==> config.mk <==
export PLATFORM = ihp-sg13g2
export DESIGN_NAME = baby_store_flat
export DESIGN_NICKNAME = d
export VERILOG_FILES = /design/src/rtl/baby_store_if.sv /design/src/rtl/baby_store.sv /design/src/flat_wrapper.sv
export SDC_FILE = /design/constraint.sdc
export NUM_CORES = 1
export LEC_CHECK = 0
export BUFFER_PORTS_ARGS = -buffer_cell sg13g2_buf_2
export CAP_MARGIN = 20
export CELL_PAD_IN_SITES_DETAIL_PLACEMENT = 0
export CELL_PAD_IN_SITES_GLOBAL_PLACEMENT = 1
export CORE_MARGIN = 17
export CORE_UTILIZATION = 50
export CTS_CLUSTER_SIZE = 4
export DETAILED_ROUTE_END_ITERATION = 7
export GPL_TIMING_DRIVEN = 0
export PLACE_DENSITY = 0.76
export SYNTH_ARGS = -nofsm -noshare
export SYNTH_HDL_FRONTEND = slang
export SYNTH_SLANG_ARGS = --single-unit
==> constraint.sdc <==
create_clock -name clock -period 2.9 [get_ports clock]
set_input_delay 0.58 -clock clock [delete_from_list [all_inputs] [get_ports clock]]
set_output_delay 0.58 -clock clock [all_outputs]
set_load 0.02 [all_outputs]
==> src/rtl/baby_store_if.sv <==
// Bundles the CPU memory port, host loader port and run/clear controls of the main store.
// The slave modport is the store; the master modport is the CPU/host side driving it.
interface baby_store_if;
   logic [4:0]  cpu_addr_i;
   logic [31:0] cpu_data_i;
   logic        cpu_rw_en_i;
   logic [31:0] cpu_data_o;
   logic        cpu_hold_o;
   logic        ld_valid_i;
   logic        ld_ready_o;
   logic [4:0]  ld_addr_i;
   logic [31:0] ld_data_i;
   logic [31:0] ld_rdata_o;
   logic        clear_i;
   logic        run_i;
   logic        busy_o;

   modport slave (
      input  cpu_addr_i, cpu_data_i, cpu_rw_en_i,
      output cpu_data_o, cpu_hold_o,
      input  ld_valid_i, ld_addr_i, ld_data_i,
      output ld_ready_o, ld_rdata_o,
      input  clear_i, run_i,
      output busy_o
   );

   modport master (
      output cpu_addr_i, cpu_data_i, cpu_rw_en_i,
      input  cpu_data_o, cpu_hold_o,
      output ld_valid_i, ld_addr_i, ld_data_i,
      input  ld_ready_o, ld_rdata_o,
      output clear_i, run_i,
      input  busy_o
   );
endinterface

==> src/rtl/baby_store.sv <==
// 32x32 main store for the Baby CPU with host loader, sequenced clear and CPU run/hold control.
// Reads are combinational on both ports; one write source per cycle is chosen by the FSM state.
module baby_store (
   input  logic         clock,
   input  logic         reset_n_i,
   baby_store_if.slave  bus
);

   typedef enum logic [1:0] {
      S_HOLD  = 2'd0,
      S_CLEAR = 2'd1,
      S_RUN   = 2'd2
   } state_t;

   state_t      state_q, state_d;
   logic [4:0]  cnt_q, cnt_d;
   logic [31:0] mem_q [32];

   logic        mem_we;
   logic [4:0]  mem_waddr;
   logic [31:0] mem_wdata;
   logic        hold, ready, busy;

   always_ff @(posedge clock or negedge reset_n_i) begin
      if (!reset_n_i) begin
         state_q <= S_HOLD;
         cnt_q   <= 5'd0;
      end else begin
         state_q <= state_d;
         cnt_q   <= cnt_d;
      end
   end

   always_comb begin
      state_d = state_q;
      cnt_d   = cnt_q;
      case (state_q)
         S_HOLD: begin
            if (bus.clear_i) begin
               state_d = S_CLEAR;
               cnt_d   = 5'd0;
            end else if (bus.run_i) begin
               state_d = S_RUN;
            end
         end
         S_CLEAR: begin
            // Counter wraps to 0 naturally after word 31, ready for the next clear.
            cnt_d = cnt_q + 5'd1;
            if (cnt_q == 5'd31) begin
               state_d = S_HOLD;
            end
         end
         S_RUN: begin
            if (!bus.run_i) begin
               state_d = S_HOLD;
            end
         end
         default: state_d = S_HOLD;
      endcase
   end

   always_comb begin
      hold      = 1'b1;
      ready     = 1'b0;
      busy      = 1'b0;
      mem_we    = 1'b0;
      mem_waddr = bus.ld_addr_i;
      mem_wdata = bus.ld_data_i;
      case (state_q)
         S_HOLD: begin
            ready  = 1'b1;
            mem_we = bus.ld_valid_i;
         end
         S_CLEAR: begin
            busy      = 1'b1;
            mem_we    = 1'b1;
            mem_waddr = cnt_q;
            mem_wdata = 32'd0;
         end
         S_RUN: begin
            hold      = 1'b0;
            mem_we    = bus.cpu_rw_en_i;
            mem_waddr = bus.cpu_addr_i;
            mem_wdata = bus.cpu_data_i;
         end
         default: begin
            hold = 1'b1;
         end
      endcase
   end

   // Storage is deliberately not reset so an aborted clear leaves untouched words intact.
   always_ff @(posedge clock) begin
      if (mem_we) begin
         mem_q[mem_waddr] <= mem_wdata;
      end
   end

   assign bus.cpu_data_o = mem_q[bus.cpu_addr_i];
   assign bus.ld_rdata_o = mem_q[bus.ld_addr_i];
   assign bus.cpu_hold_o = hold;
   assign bus.ld_ready_o = ready;
   assign bus.busy_o     = busy;

endmodule

==> src/flat_wrapper.sv <==
// flat-port wrapper written by rule: the top's interface ports become plain ports
module baby_store_flat 
  (clock, reset_n_i, bus_cpu_addr_i, bus_cpu_data_i, bus_cpu_rw_en_i, bus_cpu_data_o, bus_cpu_hold_o, bus_ld_valid_i, bus_ld_addr_i, bus_ld_data_i, bus_ld_ready_o, bus_ld_rdata_o, bus_clear_i, bus_run_i, bus_busy_o);
  baby_store_if bus_i ();
  input  logic clock;
  input  logic reset_n_i;
  input wire logic [$bits(bus_i.cpu_addr_i)-1:0] bus_cpu_addr_i;
  input wire logic [$bits(bus_i.cpu_data_i)-1:0] bus_cpu_data_i;
  input wire logic [$bits(bus_i.cpu_rw_en_i)-1:0] bus_cpu_rw_en_i;
  output wire logic [$bits(bus_i.cpu_data_o)-1:0] bus_cpu_data_o;
  output wire logic [$bits(bus_i.cpu_hold_o)-1:0] bus_cpu_hold_o;
  input wire logic [$bits(bus_i.ld_valid_i)-1:0] bus_ld_valid_i;
  input wire logic [$bits(bus_i.ld_addr_i)-1:0] bus_ld_addr_i;
  input wire logic [$bits(bus_i.ld_data_i)-1:0] bus_ld_data_i;
  output wire logic [$bits(bus_i.ld_ready_o)-1:0] bus_ld_ready_o;
  output wire logic [$bits(bus_i.ld_rdata_o)-1:0] bus_ld_rdata_o;
  input wire logic [$bits(bus_i.clear_i)-1:0] bus_clear_i;
  input wire logic [$bits(bus_i.run_i)-1:0] bus_run_i;
  output wire logic [$bits(bus_i.busy_o)-1:0] bus_busy_o;
  assign bus_i.cpu_addr_i = bus_cpu_addr_i;
  assign bus_i.cpu_data_i = bus_cpu_data_i;
  assign bus_i.cpu_rw_en_i = bus_cpu_rw_en_i;
  assign bus_cpu_data_o = bus_i.cpu_data_o;
  assign bus_cpu_hold_o = bus_i.cpu_hold_o;
  assign bus_i.ld_valid_i = bus_ld_valid_i;
  assign bus_i.ld_addr_i = bus_ld_addr_i;
  assign bus_i.ld_data_i = bus_ld_data_i;
  assign bus_ld_ready_o = bus_i.ld_ready_o;
  assign bus_ld_rdata_o = bus_i.ld_rdata_o;
  assign bus_i.clear_i = bus_clear_i;
  assign bus_i.run_i = bus_run_i;
  assign bus_busy_o = bus_i.busy_o;
  baby_store u_core (.clock(clock), .reset_n_i(reset_n_i), .bus(bus_i));
endmodule
---- Word-level counts from Yosys, hierarchy flattened ----
Memory sizes are Yosys's and may differ from the RTL's.
Cells that the tools add are included.
storage, ports and cells
  register bits ........................... 7
  bits in writable memories ............... 1024
  input port bits ......................... 80
  output and inout bits ................... 67
  logic and storage cells ................. 30
  memories kept ........................... 1
cells by class
  add/subtract/negate cells ............... 1
  eq/ne operators ......................... 7
  multiplexer cells ....................... 15
  reductions and logical operators ........ 4
memories
  name          depth  width  read ports  clocked after memory_dff  wr ports  line              RTL
  u_core.mem_q  32     32     2           0                         1         baby_store.sv:17  logic [31:0] mem_q [32];
operators with widths
  kind                                                             number
  32-bit case mux with 2 select lines                              1
  5-bit case mux with 2 select lines                               2
  2-bit two-way mux                                                4
  2-bit case mux with 3 select lines                               1
  5-bit by 1-bit adder with 5-bit output, second input constant    1
  5-bit == test, second input constant                             1
  1-bit two-way mux                                                5
  5-bit two-way mux                                                1
  2-bit != test, second input constant                             2
  3-bit != test, second input constant                             1
  1-bit case mux with 3 select lines                               1
  3-bit AND reduction                                              1
  2-bit by 1-bit == test with 1-bit output, second input constant  1
  2-bit == test, second input constant                             1
  2-bit logical NOT                                                1
  2-bit by 1-bit != test with 1-bit output, second input constant  1
  2-bit AND reduction                                              1
  2-bit nonzero test                                               1

---- Depth between registers and ports, before layout ----
Gate-level depths: netlist of run 1.
  word-level depth ........................ 4
  mapped depth ............................ 10
  gate-level depth less buffers ........... 5

---- Worst setup path after synthesis of run 1 ----
No wires, ideal clock.
  path type ............................... input to output
  start point ............................. input bus_ld_addr_i[2]
  end point ............................... output bus_ld_rdata_o[0]
  arrival ................................. 1.675 ns
  required time ........................... 2.320 ns
  setup slack ............................. 0.645 ns
  cell stages on the path ................. 6
  buffers on the path ..................... 3
  path through ............................ buf_4 > buf_2 > buf_2 > mux4_1 > mux4_1 > mux2_1
between the ends
  cells in the longest elaborated chain, start to end .. 1
ends and longest elaborated chain
  item                line                RTL
  start, declared     flat_wrapper.sv:13  input wire logic [$bits(bus_i.ld_addr_i)-1:0] bus_ld_addr_i;
  memory 32 x 32 bit  --
  end, declared       flat_wrapper.sv:16  output wire logic [$bits(bus_i.ld_rdata_o)-1:0] bus_ld_rdata_o;
No other way between the ends.

---- Worst setup path in the final report of run 1 ----
  start point ............................. input bus_cpu_addr_i[2]
  end point ............................... output bus_cpu_data_o[27]
between the ends
  cells in the longest elaborated chain, start to end .. 1
ends and longest elaborated chain
  item                line                RTL
  start, declared     flat_wrapper.sv:7   input wire logic [$bits(bus_i.cpu_addr_i)-1:0] bus_cpu_addr_i;
  memory 32 x 32 bit  --
  end, declared       flat_wrapper.sv:10  output wire logic [$bits(bus_i.cpu_data_o)-1:0] bus_cpu_data_o;
No other way between the ends.

==> run summary, run 1 <==
CELLS AND AREA
--------------------------------------------------------------------------------------------------------
Final core utilization ....................................................................       64.75%
FILL cells ................................................................................         8864
Final Non-Filler Cells ....................................................................         5459
Layout area overhead ......................................................................       27.93%
Top library cells by usage in the layout, fill and taps aside ............................. sg13g2_mux2_1 (1119), sg13g2_dfrbpq_1 (1031), sg13g2_tiehi (1024)
Total inserted antenna cells ..............................................................            0
Proportion of layout cells with a drive suffix above 1 ....................................       18.48%
Post-layout net count .....................................................................         5534
Most common cell after layout, fill and taps aside ........................................ sg13g2_mux2_1
Area taken by flip-flops and latches ......................................................   50510 um^2
Area occupied by multi-input gates ........................................................   46670 um^2

SETUP PATH
--------------------------------------------------------------------------------------------------------
Kind of critical path ..................................................................... input port to output pin
CP dominant cell by count ................................................................. sg13g2_buf_2
Sequence of cells on the critical path .................................................... buf_4 -> buf_2 -> buf_2 -> buf_2 -> mux4_1 -> mux4_1 -> mux2_1 -> buf_2
Max Fanout on Critical Path ...............................................................            8
Worst endpoint data arrival time ..........................................................      2310 ps
Launch point of the worst reg-to-reg path ................................................. u_core.state_q[1]
Kind of start point of the critical path ..................................................   input port
Critical path required time ...............................................................      2320 ps
Launch point of the worst path ............................................................ bus_cpu_addr_i[2]
Slowest stage delay, CP ...................................................................       400 ps
Worst setup EP type .......................................................................   output pin
Setup slack on the worst flop-to-flop path ................................................       220 ps
Crit path max-delay cell type ............................................................. sg13g2_buf_2

GLOBAL ROUTE
--------------------------------------------------------------------------------------------------------
Total GRT Usage ...........................................................................       18.64%
Number of antenna violations at the first check in global routing .........................            6
Via count of the first global-routing pass ................................................       39.60k
First-pass GRT wire length ................................................................    452000 um
Grt total ovfl ............................................................................            0
Pin count of the biggest net entering global routing ......................................           17

WORST HOLD PATH
--------------------------------------------------------------------------------------------------------
Worst min-delay path class ................................................................ flip-flop to flip-flop
Hold path startpoint ...................................................................... u_core.mem_q[29][19]

SYNTH
--------------------------------------------------------------------------------------------------------
Most area-hungry cell type in the Yosys netlist ........................................... sg13g2_dfrbpq_1
Synth top area cells ...................................................................... sg13g2_dfrbpq_1 (49%), sg13g2_mux4_1 (22%), sg13g2_mux2_1 (20%)
Total of warnings raised by yosys .........................................................            1
Area share of the largest cell type after synthesis .......................................       48.80%
Avg Inst Size Synth .......................................................................   28.82 um^2
Unique cell type count in the Yosys netlist ...............................................           35
Top FF cell, synth ........................................................................ sg13g2_dfrbpq_1
Synthesized instance count ................................................................         3591
Flip-flop and latch count after synthesis .................................................         1031
Post-synthesis instance area ..............................................................  103500 um^2
Sequential area share after synthesis .....................................................       48.80%

DIE
--------------------------------------------------------------------------------------------------------
Initial core utilization ..................................................................       50.61%
Floorplan die width .......................................................................     489.0 um
Well Taps .................................................................................            0
Boundary pin count ........................................................................          147
Die footprint .............................................................................  239100 um^2
Num rows ..................................................................................          119
Vert. Die Dim .............................................................................     489.0 um
Core area .................................................................................  204500 um^2

CLOCKING
--------------------------------------------------------------------------------------------------------
Master cell of the clock root buffer ...................................................... sg13g2_buf_16
Clock sink count ..........................................................................         1031
Post-CTS clock slew at the launch and capture registers of the worst setup and hold paths .        20 ps
Clock tree from TritonCTS .................................................................         done
Maximum level of the CTS H-tree ...........................................................            6
Number of buffers created by CTS ..........................................................          339
Clk Latency, worst-skew pair ..............................................................       440 ps
Worst-case clock buffer depth .............................................................            4

TIMING
--------------------------------------------------------------------------------------------------------
Setup TNS Final ...........................................................................         0 ps
Actual slew at the worst max-slew pin .....................................................     716.0 ps
Max-slew headroom at the worst pin ........................................................       71.45%
Pins over their fanout limit ..............................................................            1
Final count of hold timing violations .....................................................            0
Final critical-path share of the clock period .............................................       99.55%
Highest achievable clock rate .............................................................   0.3464 GHz
Worst setup skew after layout .............................................................     12.88 ps
Time the worst path needs with I/O delays and setup .......................................      2887 ps
Final setup violation count ...............................................................            0
Pins over their slew limit ................................................................            0

ROUTING
--------------------------------------------------------------------------------------------------------
Antenna Violating Nets Remaining ..........................................................            0
Total Metal4 wirelength after detailed routing ............................................     26070 um
DRC violations left .......................................................................            0
Initial DRT Pass Iterations ...............................................................            5
Routed wire length ........................................................................    352600 um
Avg WL per Cell ...........................................................................     64.59 um
Ratio of routed vias to standard cells ....................................................        7.318
Metal3 routed WL ..........................................................................    169500 um
Metal2 WL .................................................................................    152600 um
Count of routing violations after the opening detailed-route iteration ....................         3723
Count of vias placed by the detailed router ...............................................       39.95k

PLACED DESIGN
--------------------------------------------------------------------------------------------------------
Instance count after placement with tap cells included ....................................         5109
Number of buffers inserted by port buffering ..............................................          136
Final estimated routing congestion in global placement ....................................       0.5098
Half-perimeter wire length of the detailed placement result ...............................    271900 um

POWER
--------------------------------------------------------------------------------------------------------
Switching share of total power ............................................................       22.10%
Proportion of power drawn by combinational gates ..........................................        20.2%
Clock share of power ......................................................................        37.1%
Sequential group share of total power .....................................................        42.7%
Internal power consumption ................................................................    0.04979 W
Leakage power total .......................................................................      5705 nW
Switch Pwr ................................................................................    0.01413 W
Power per standard cell area .............................................................. 482.8 nW/um^2
Peak supply drop ..........................................................................     10.23 mV

OUTCOME
--------------------------------------------------------------------------------------------------------
Violations in the final reports ........................................................... fanout limit
Status .................................................................................... complete, but fails checks

RUN
--------------------------------------------------------------------------------------------------------
Number of maximum-capacitance violations ..................................................            0

final cells by class:
type	instances	area share, %
clock buffer	345	11.82
inverter	22	0.09182
tie	1024	5.613
buffer	467	5.098
sequential	1031	38.15
clock inverter	1	0.004111
timing repair buffer	500	3.976
multi-input combinational	2069	35.25
what timing repair did:
item                                    CTS  global route
endpoints found under the setup margin   64            74
pin swaps                                 2             1
setup buffers                             0             5
hold buffers                              0             0
gates resized for setup                 339            64
path summary, 6_finish.rpt:
| kind | end | cells after the start |
|---|---|---|
| max | bus_cpu_data_o[27] | 8 |
| min | u_core.mem_q[29][19] | 1 |
| max reg2reg | u_core.mem_q[7][15] | 13 |
| min reg2reg | u_core.mem_q[29][19] | 1 |
| max in group asynchronous | u_core.cnt_q[0] | 1 |
| min in group asynchronous | u_core.cnt_q[3] | 1 |
logic make-up (layout without fill, tap and decap cells):
group / count (synthesis) / count (layout) / share of synthesized area, %
multiplexers: 1724 / 1724 / 41.84
other: 1 / 1024 / 0.007013
buffers and inverters: 490 / 1335 / 6.107
AO/OA/AOI/OAI: 152 / 152 / 1.426
flip-flops: 1031 / 1031 / 48.80
AND/OR/NAND/NOR: 193 / 193 / 1.816
worst max-delay path, delay by kind of cell:
family,cells,cell delay (ps)
buf+inv,5,950
mux,3,760
cells in the mapped netlist, types with 8 or more instances:
cell and number:
sg13g2_mux2_1 1120, sg13g2_dfrbpq_1 1031, sg13g2_mux4_1 602, sg13g2_buf_2 154, sg13g2_buf_1 148, sg13g2_buf_8 101
sg13g2_a21oi_1 57, sg13g2_buf_4 52, sg13g2_o21ai_1 51, sg13g2_and2_1 41, sg13g2_nand2_1 41, sg13g2_a22oi_1 37
sg13g2_nor2b_1 32, sg13g2_inv_1 21, sg13g2_nor3_2 18, sg13g2_nor2_1 14, sg13g2_buf_16 13, sg13g2_nor3_1 9
sg13g2_nand2b_1 8, sg13g2_nand2b_2 8
power groups by stage:
stage                     clock network, W  registers (W)  logic, W
after global placement                   0         0.0272    0.0118
after global routing                0.0242         0.0275    0.0134
after floorplan                          0         0.0265   0.00906
after CTS                           0.0235         0.0272    0.0127
after detailed placement                 0         0.0273    0.0125
final                               0.0237         0.0273    0.0129
flip-flops by register name (all words and copies together), names as in the netlist:
register and cells:
u_core.state_q 2, u_core.cnt_q 5, u_core.mem_q 1024
per-stage QoR:
stage / worst slack, ps / instance area, um^2 / hold slack [ps] / total power [W]
finish: 12.95 / 132400 / 326.3 / 0.06392
floorplan: 645.1 / 110900 / 308.3 / 0.03559
global route: -8.408 / 132400 / 294.7 / 0.06512
detailed placement: -1903 / 114800 / 321.7 / 0.03983
global placement: -536.5 / 112100 / 317.5 / 0.03902
CTS: -20.96 / 131900 / 275.3 / 0.06332
metal layers:
layer / vias up / part of all wire [%] / track usage, %
Metal3: 1895 / 48 / 32.70
Metal1: 18058 / - / -
Metal4: 119 / 7.4 / 2.767
Metal5: - / 1.2 / 0.6603
Metal2: 19877 / 43 / 39.07
(Power assumes the default switching activity.)
==> run 2, diff against run 1 <==
SETUP_SLACK_MARGIN = 0.15   (was unset)
==> run 2 against run 1 <==
Effect of this change: the run still ends with fanout limit unresolved; via count decreased by 0.39%; die area is the same; clock-buffer cell count is the same; final area is 0.85% higher; power increased by 0.17%; flip-flop and latch count unchanged; first-iteration DRC count fell by 5.5%.
==> run summary, run 2 (synthesized netlist as in run 1, its figures left out) <==
CELLS AND AREA
--------------------------------------------------------------------------------------------------------
Most common cell after layout, fill and taps aside ........................................ sg13g2_mux2_1
Number of flip-flops in the largest register ..............................................         1024   unchanged
Top library cells by usage in the layout, fill and taps aside ............................. sg13g2_mux2_1 (1116), sg13g2_dfrbpq_1 (1031), sg13g2_tiehi (1024)
Final Non-Filler Cells ....................................................................         5469   +0.18%
Proportion of layout cells with a drive suffix above 1 ....................................       19.00%   +0.51 points
FILL cells ................................................................................         8769   -1.1%
Most flop-heavy register .................................................................. u_core.mem_q
Layout area overhead ......................................................................       29.02%
Post-layout net count .....................................................................         5539   +0.090%
Largest regs .............................................................................. u_core.mem_q: 1024 flops, u_core.cnt_q: 5 flops, u_core.state_q: 2 flops

PLACED DESIGN
--------------------------------------------------------------------------------------------------------
Instance count after placement with tap cells included ....................................         5109   unchanged
Final estimated routing congestion in global placement ....................................       0.5098   unchanged
Number of buffers inserted by port buffering ..............................................          136   unchanged
Half-perimeter wire length of the detailed placement result ...............................    271900 um   unchanged

SETUP PATH
--------------------------------------------------------------------------------------------------------
Destination of the critical timing path ................................................... bus_ld_rdata_o[27]
Kind of critical path ..................................................................... input port to output pin
Setup slack on the worst flop-to-flop path ................................................       370 ps   +150 ps
Logic depth of the worst register-to-register path ........................................           12   -1
Worst setup EP type .......................................................................   output pin
Launch point of the worst reg-to-reg path ................................................. u_core.state_q[1]
Launch point of the worst path ............................................................ bus_ld_addr_i[0]
Critical path required time ...............................................................      2320 ps   about the same
Reg2Reg Capture Point ..................................................................... u_core.mem_q[5][13]
Worst endpoint data arrival time ..........................................................      2160 ps   -150 ps
Kind of start point of the critical path ..................................................   input port
Max Fanout on Critical Path ...............................................................            8   unchanged

ROUTING
--------------------------------------------------------------------------------------------------------
Avg WL per Cell ...........................................................................     64.52 um   about the same
Antenna Violating Nets Remaining ..........................................................            0   unchanged
Initial DRT Pass Iterations ...............................................................            7   +2
Count of vias placed by the detailed router ...............................................       39.79k   -0.39%
Ratio of routed vias to standard cells ....................................................        7.276   -0.57%
Count of routing violations after the opening detailed-route iteration ....................         3517   -5.5%
DRC violations left .......................................................................            0   unchanged
Routed wire length ........................................................................    352900 um   about the same

OUTCOME
--------------------------------------------------------------------------------------------------------
Status .................................................................................... complete, but fails checks
Violations in the final reports ........................................................... fanout limit

TIMING
--------------------------------------------------------------------------------------------------------
Time the worst path needs with I/O delays and setup .......................................      2738 ps   -149.3 ps
Actual slew at the worst max-slew pin .....................................................     699.4 ps   -16.57 ps
Worst setup skew after layout .............................................................     15.69 ps   +2.806 ps
Highest achievable clock rate .............................................................   0.3653 GHz   +5.5%
Final count of hold timing violations .....................................................            0   unchanged
Max-slew headroom at the worst pin ........................................................       72.11%   +0.66 points
Setup TNS Final ...........................................................................         0 ps   unchanged
Final critical-path share of the clock period .............................................       94.41%   -5.1 points
Pins over their fanout limit ..............................................................            2   +1
Pins over their slew limit ................................................................            0   unchanged
Final setup violation count ...............................................................            0   unchanged
Setup repair after global routing missed its margin .......................................          yes

GLOBAL ROUTE
--------------------------------------------------------------------------------------------------------
Total GRT Usage ...........................................................................       18.67%   +0.031 points
Via count of the first global-routing pass ................................................       39.62k   +0.068%
First-pass GRT wire length ................................................................    452800 um   +0.18%
Grt total ovfl ............................................................................            0   unchanged
Pin count of the biggest net entering global routing ......................................           17   unchanged
Number of antenna violations at the first check in global routing .........................            6   unchanged

DIE
--------------------------------------------------------------------------------------------------------
Core area .................................................................................  204500 um^2   unchanged
Num rows ..................................................................................          119   unchanged
Vert. Die Dim .............................................................................     489.0 um   unchanged
Boundary pin count ........................................................................          147   unchanged
Floorplan die width .......................................................................     489.0 um   unchanged
Die footprint .............................................................................  239100 um^2   unchanged
Well Taps .................................................................................            0   unchanged
Initial core utilization ..................................................................       50.61%   unchanged

WORST HOLD PATH
--------------------------------------------------------------------------------------------------------
Worst hold path depth .....................................................................            1   unchanged
Worst min-delay path class ................................................................ flip-flop to flip-flop

CLOCKING
--------------------------------------------------------------------------------------------------------
Maximum level of the CTS H-tree ...........................................................            6   unchanged
Clock tree from TritonCTS .................................................................         done
Clock sink count ..........................................................................         1031   unchanged
Master cell of the clock root buffer ...................................................... sg13g2_buf_16
Worst-case clock buffer depth .............................................................            4   unchanged
Number of buffers created by CTS ..........................................................          339   unchanged
Number of buffers inserted by hold repair at cts ..........................................            0   unchanged
Post-CTS clock slew at the launch and capture registers of the worst setup and hold paths .        20 ps   about the same
Clk Latency, worst-skew pair ..............................................................       440 ps   about the same

POWER
--------------------------------------------------------------------------------------------------------
Leakage power total .......................................................................      5674 nW   -0.55%
Peak supply drop ..........................................................................     8.695 mV   -15%
Power per standard cell area .............................................................. 479.5 nW/um^2   -0.68%

RUN
--------------------------------------------------------------------------------------------------------
Number of maximum-capacitance violations ..................................................            0   unchanged

[run 2: critical path: stages]
cell	delay (ps)
sg13g2_buf_2	170
sg13g2_buf_1	280
sg13g2_buf_4	270
sg13g2_mux4_1	160
sg13g2_mux4_1	180
sg13g2_inv_1	30
sg13g2_o21ai_1	280
sg13g2_buf_2	200
[run 2: routing by layer]
layer | track usage (%) | part of all wire (%) | vias to the layer above | wire length [um]
Metal5 | 0.6561 | 1.1 | - | 3784
Metal4 | 2.729 | 7.3 | 112 | 25890
Metal3 | 32.71 | 48 | 1912 | 169800
Metal2 | 39.23 | 43 | 19683 | 153400
Metal1 | - | - | 18087 | -
[run 2: how the worst min path moves through the flow]
stage	startpoint	end	slack, ps
after floorplan	u_core.mem_q[12][10]	u_core.mem_q[12][10]	310
after global placement	u_core.mem_q[9][28]	u_core.mem_q[9][28]	320
after detailed placement	u_core.mem_q[10][16]	u_core.mem_q[10][16]	320
after CTS	bus_run_i	u_core.state_q[1]	280
after global routing	bus_run_i	u_core.state_q[1]	290
final	u_core.mem_q[29][19]	u_core.mem_q[29][19]	330
[run 2: area by class of cell]
type / count / area (um^2) / area share, %
flip-flops and latches: 1031 / 50510 / 37.83
multi-input cells: 2069 / 46670 / 34.95
clock buffers: 345 / 15650 / 11.72
tie cells: 1024 / 7432 / 5.566
plain buffers: 468 / 7116 / 5.330
repair buffers: 504 / 5989 / 4.486
inverters: 22 / 121.6 / 0.09105
diodes: 5 / 27.22 / 0.02038
clock inverters: 1 / 5.443 / 0.004077
[run 2: timing repair]
item | in CTS | in global routing
resized for setup | 489 | 65
pin swaps | 1 | 4
setup buffers | 5 | 4
setup endpoints to repair | 98 | 103
cloned | 0 | 0
[run 2: stage by stage]
| step | util [%] | hold slack, ps | cell area [um^2] | worst slack [ps] | power [W] |
|---|---|---|---|---|---|
| 4_1_cts | 65.04 | 275.3 | 133000 | 109.8 | 0.06340 |
| 3_3_place_gp | 54.85 | 317.5 | 112100 | -536.5 | 0.03902 |
| 5_1_grt | 65.29 | 294.5 | 133500 | 65.34 | 0.06521 |
| 6_report | 65.30 | 325.4 | 133500 | 162.2 | 0.06403 |
| 3_5_place_dp | 56.13 | 321.7 | 114800 | -1903 | 0.03983 |
| 2_1_floorplan | - | 308.3 | 110900 | 645.1 | 0.03559 |
[run 2: power breakdown]
group | switching [W] | total (W) | internal, W
Clock | 0.00644 | 0.0237 | 0.0172
Sequential | 0.00213 | 0.0273 | 0.0252
Combinational | 0.00559 | 0.0130 | 0.00743
Total | 0.0142 | 0.0640 | 0.0499
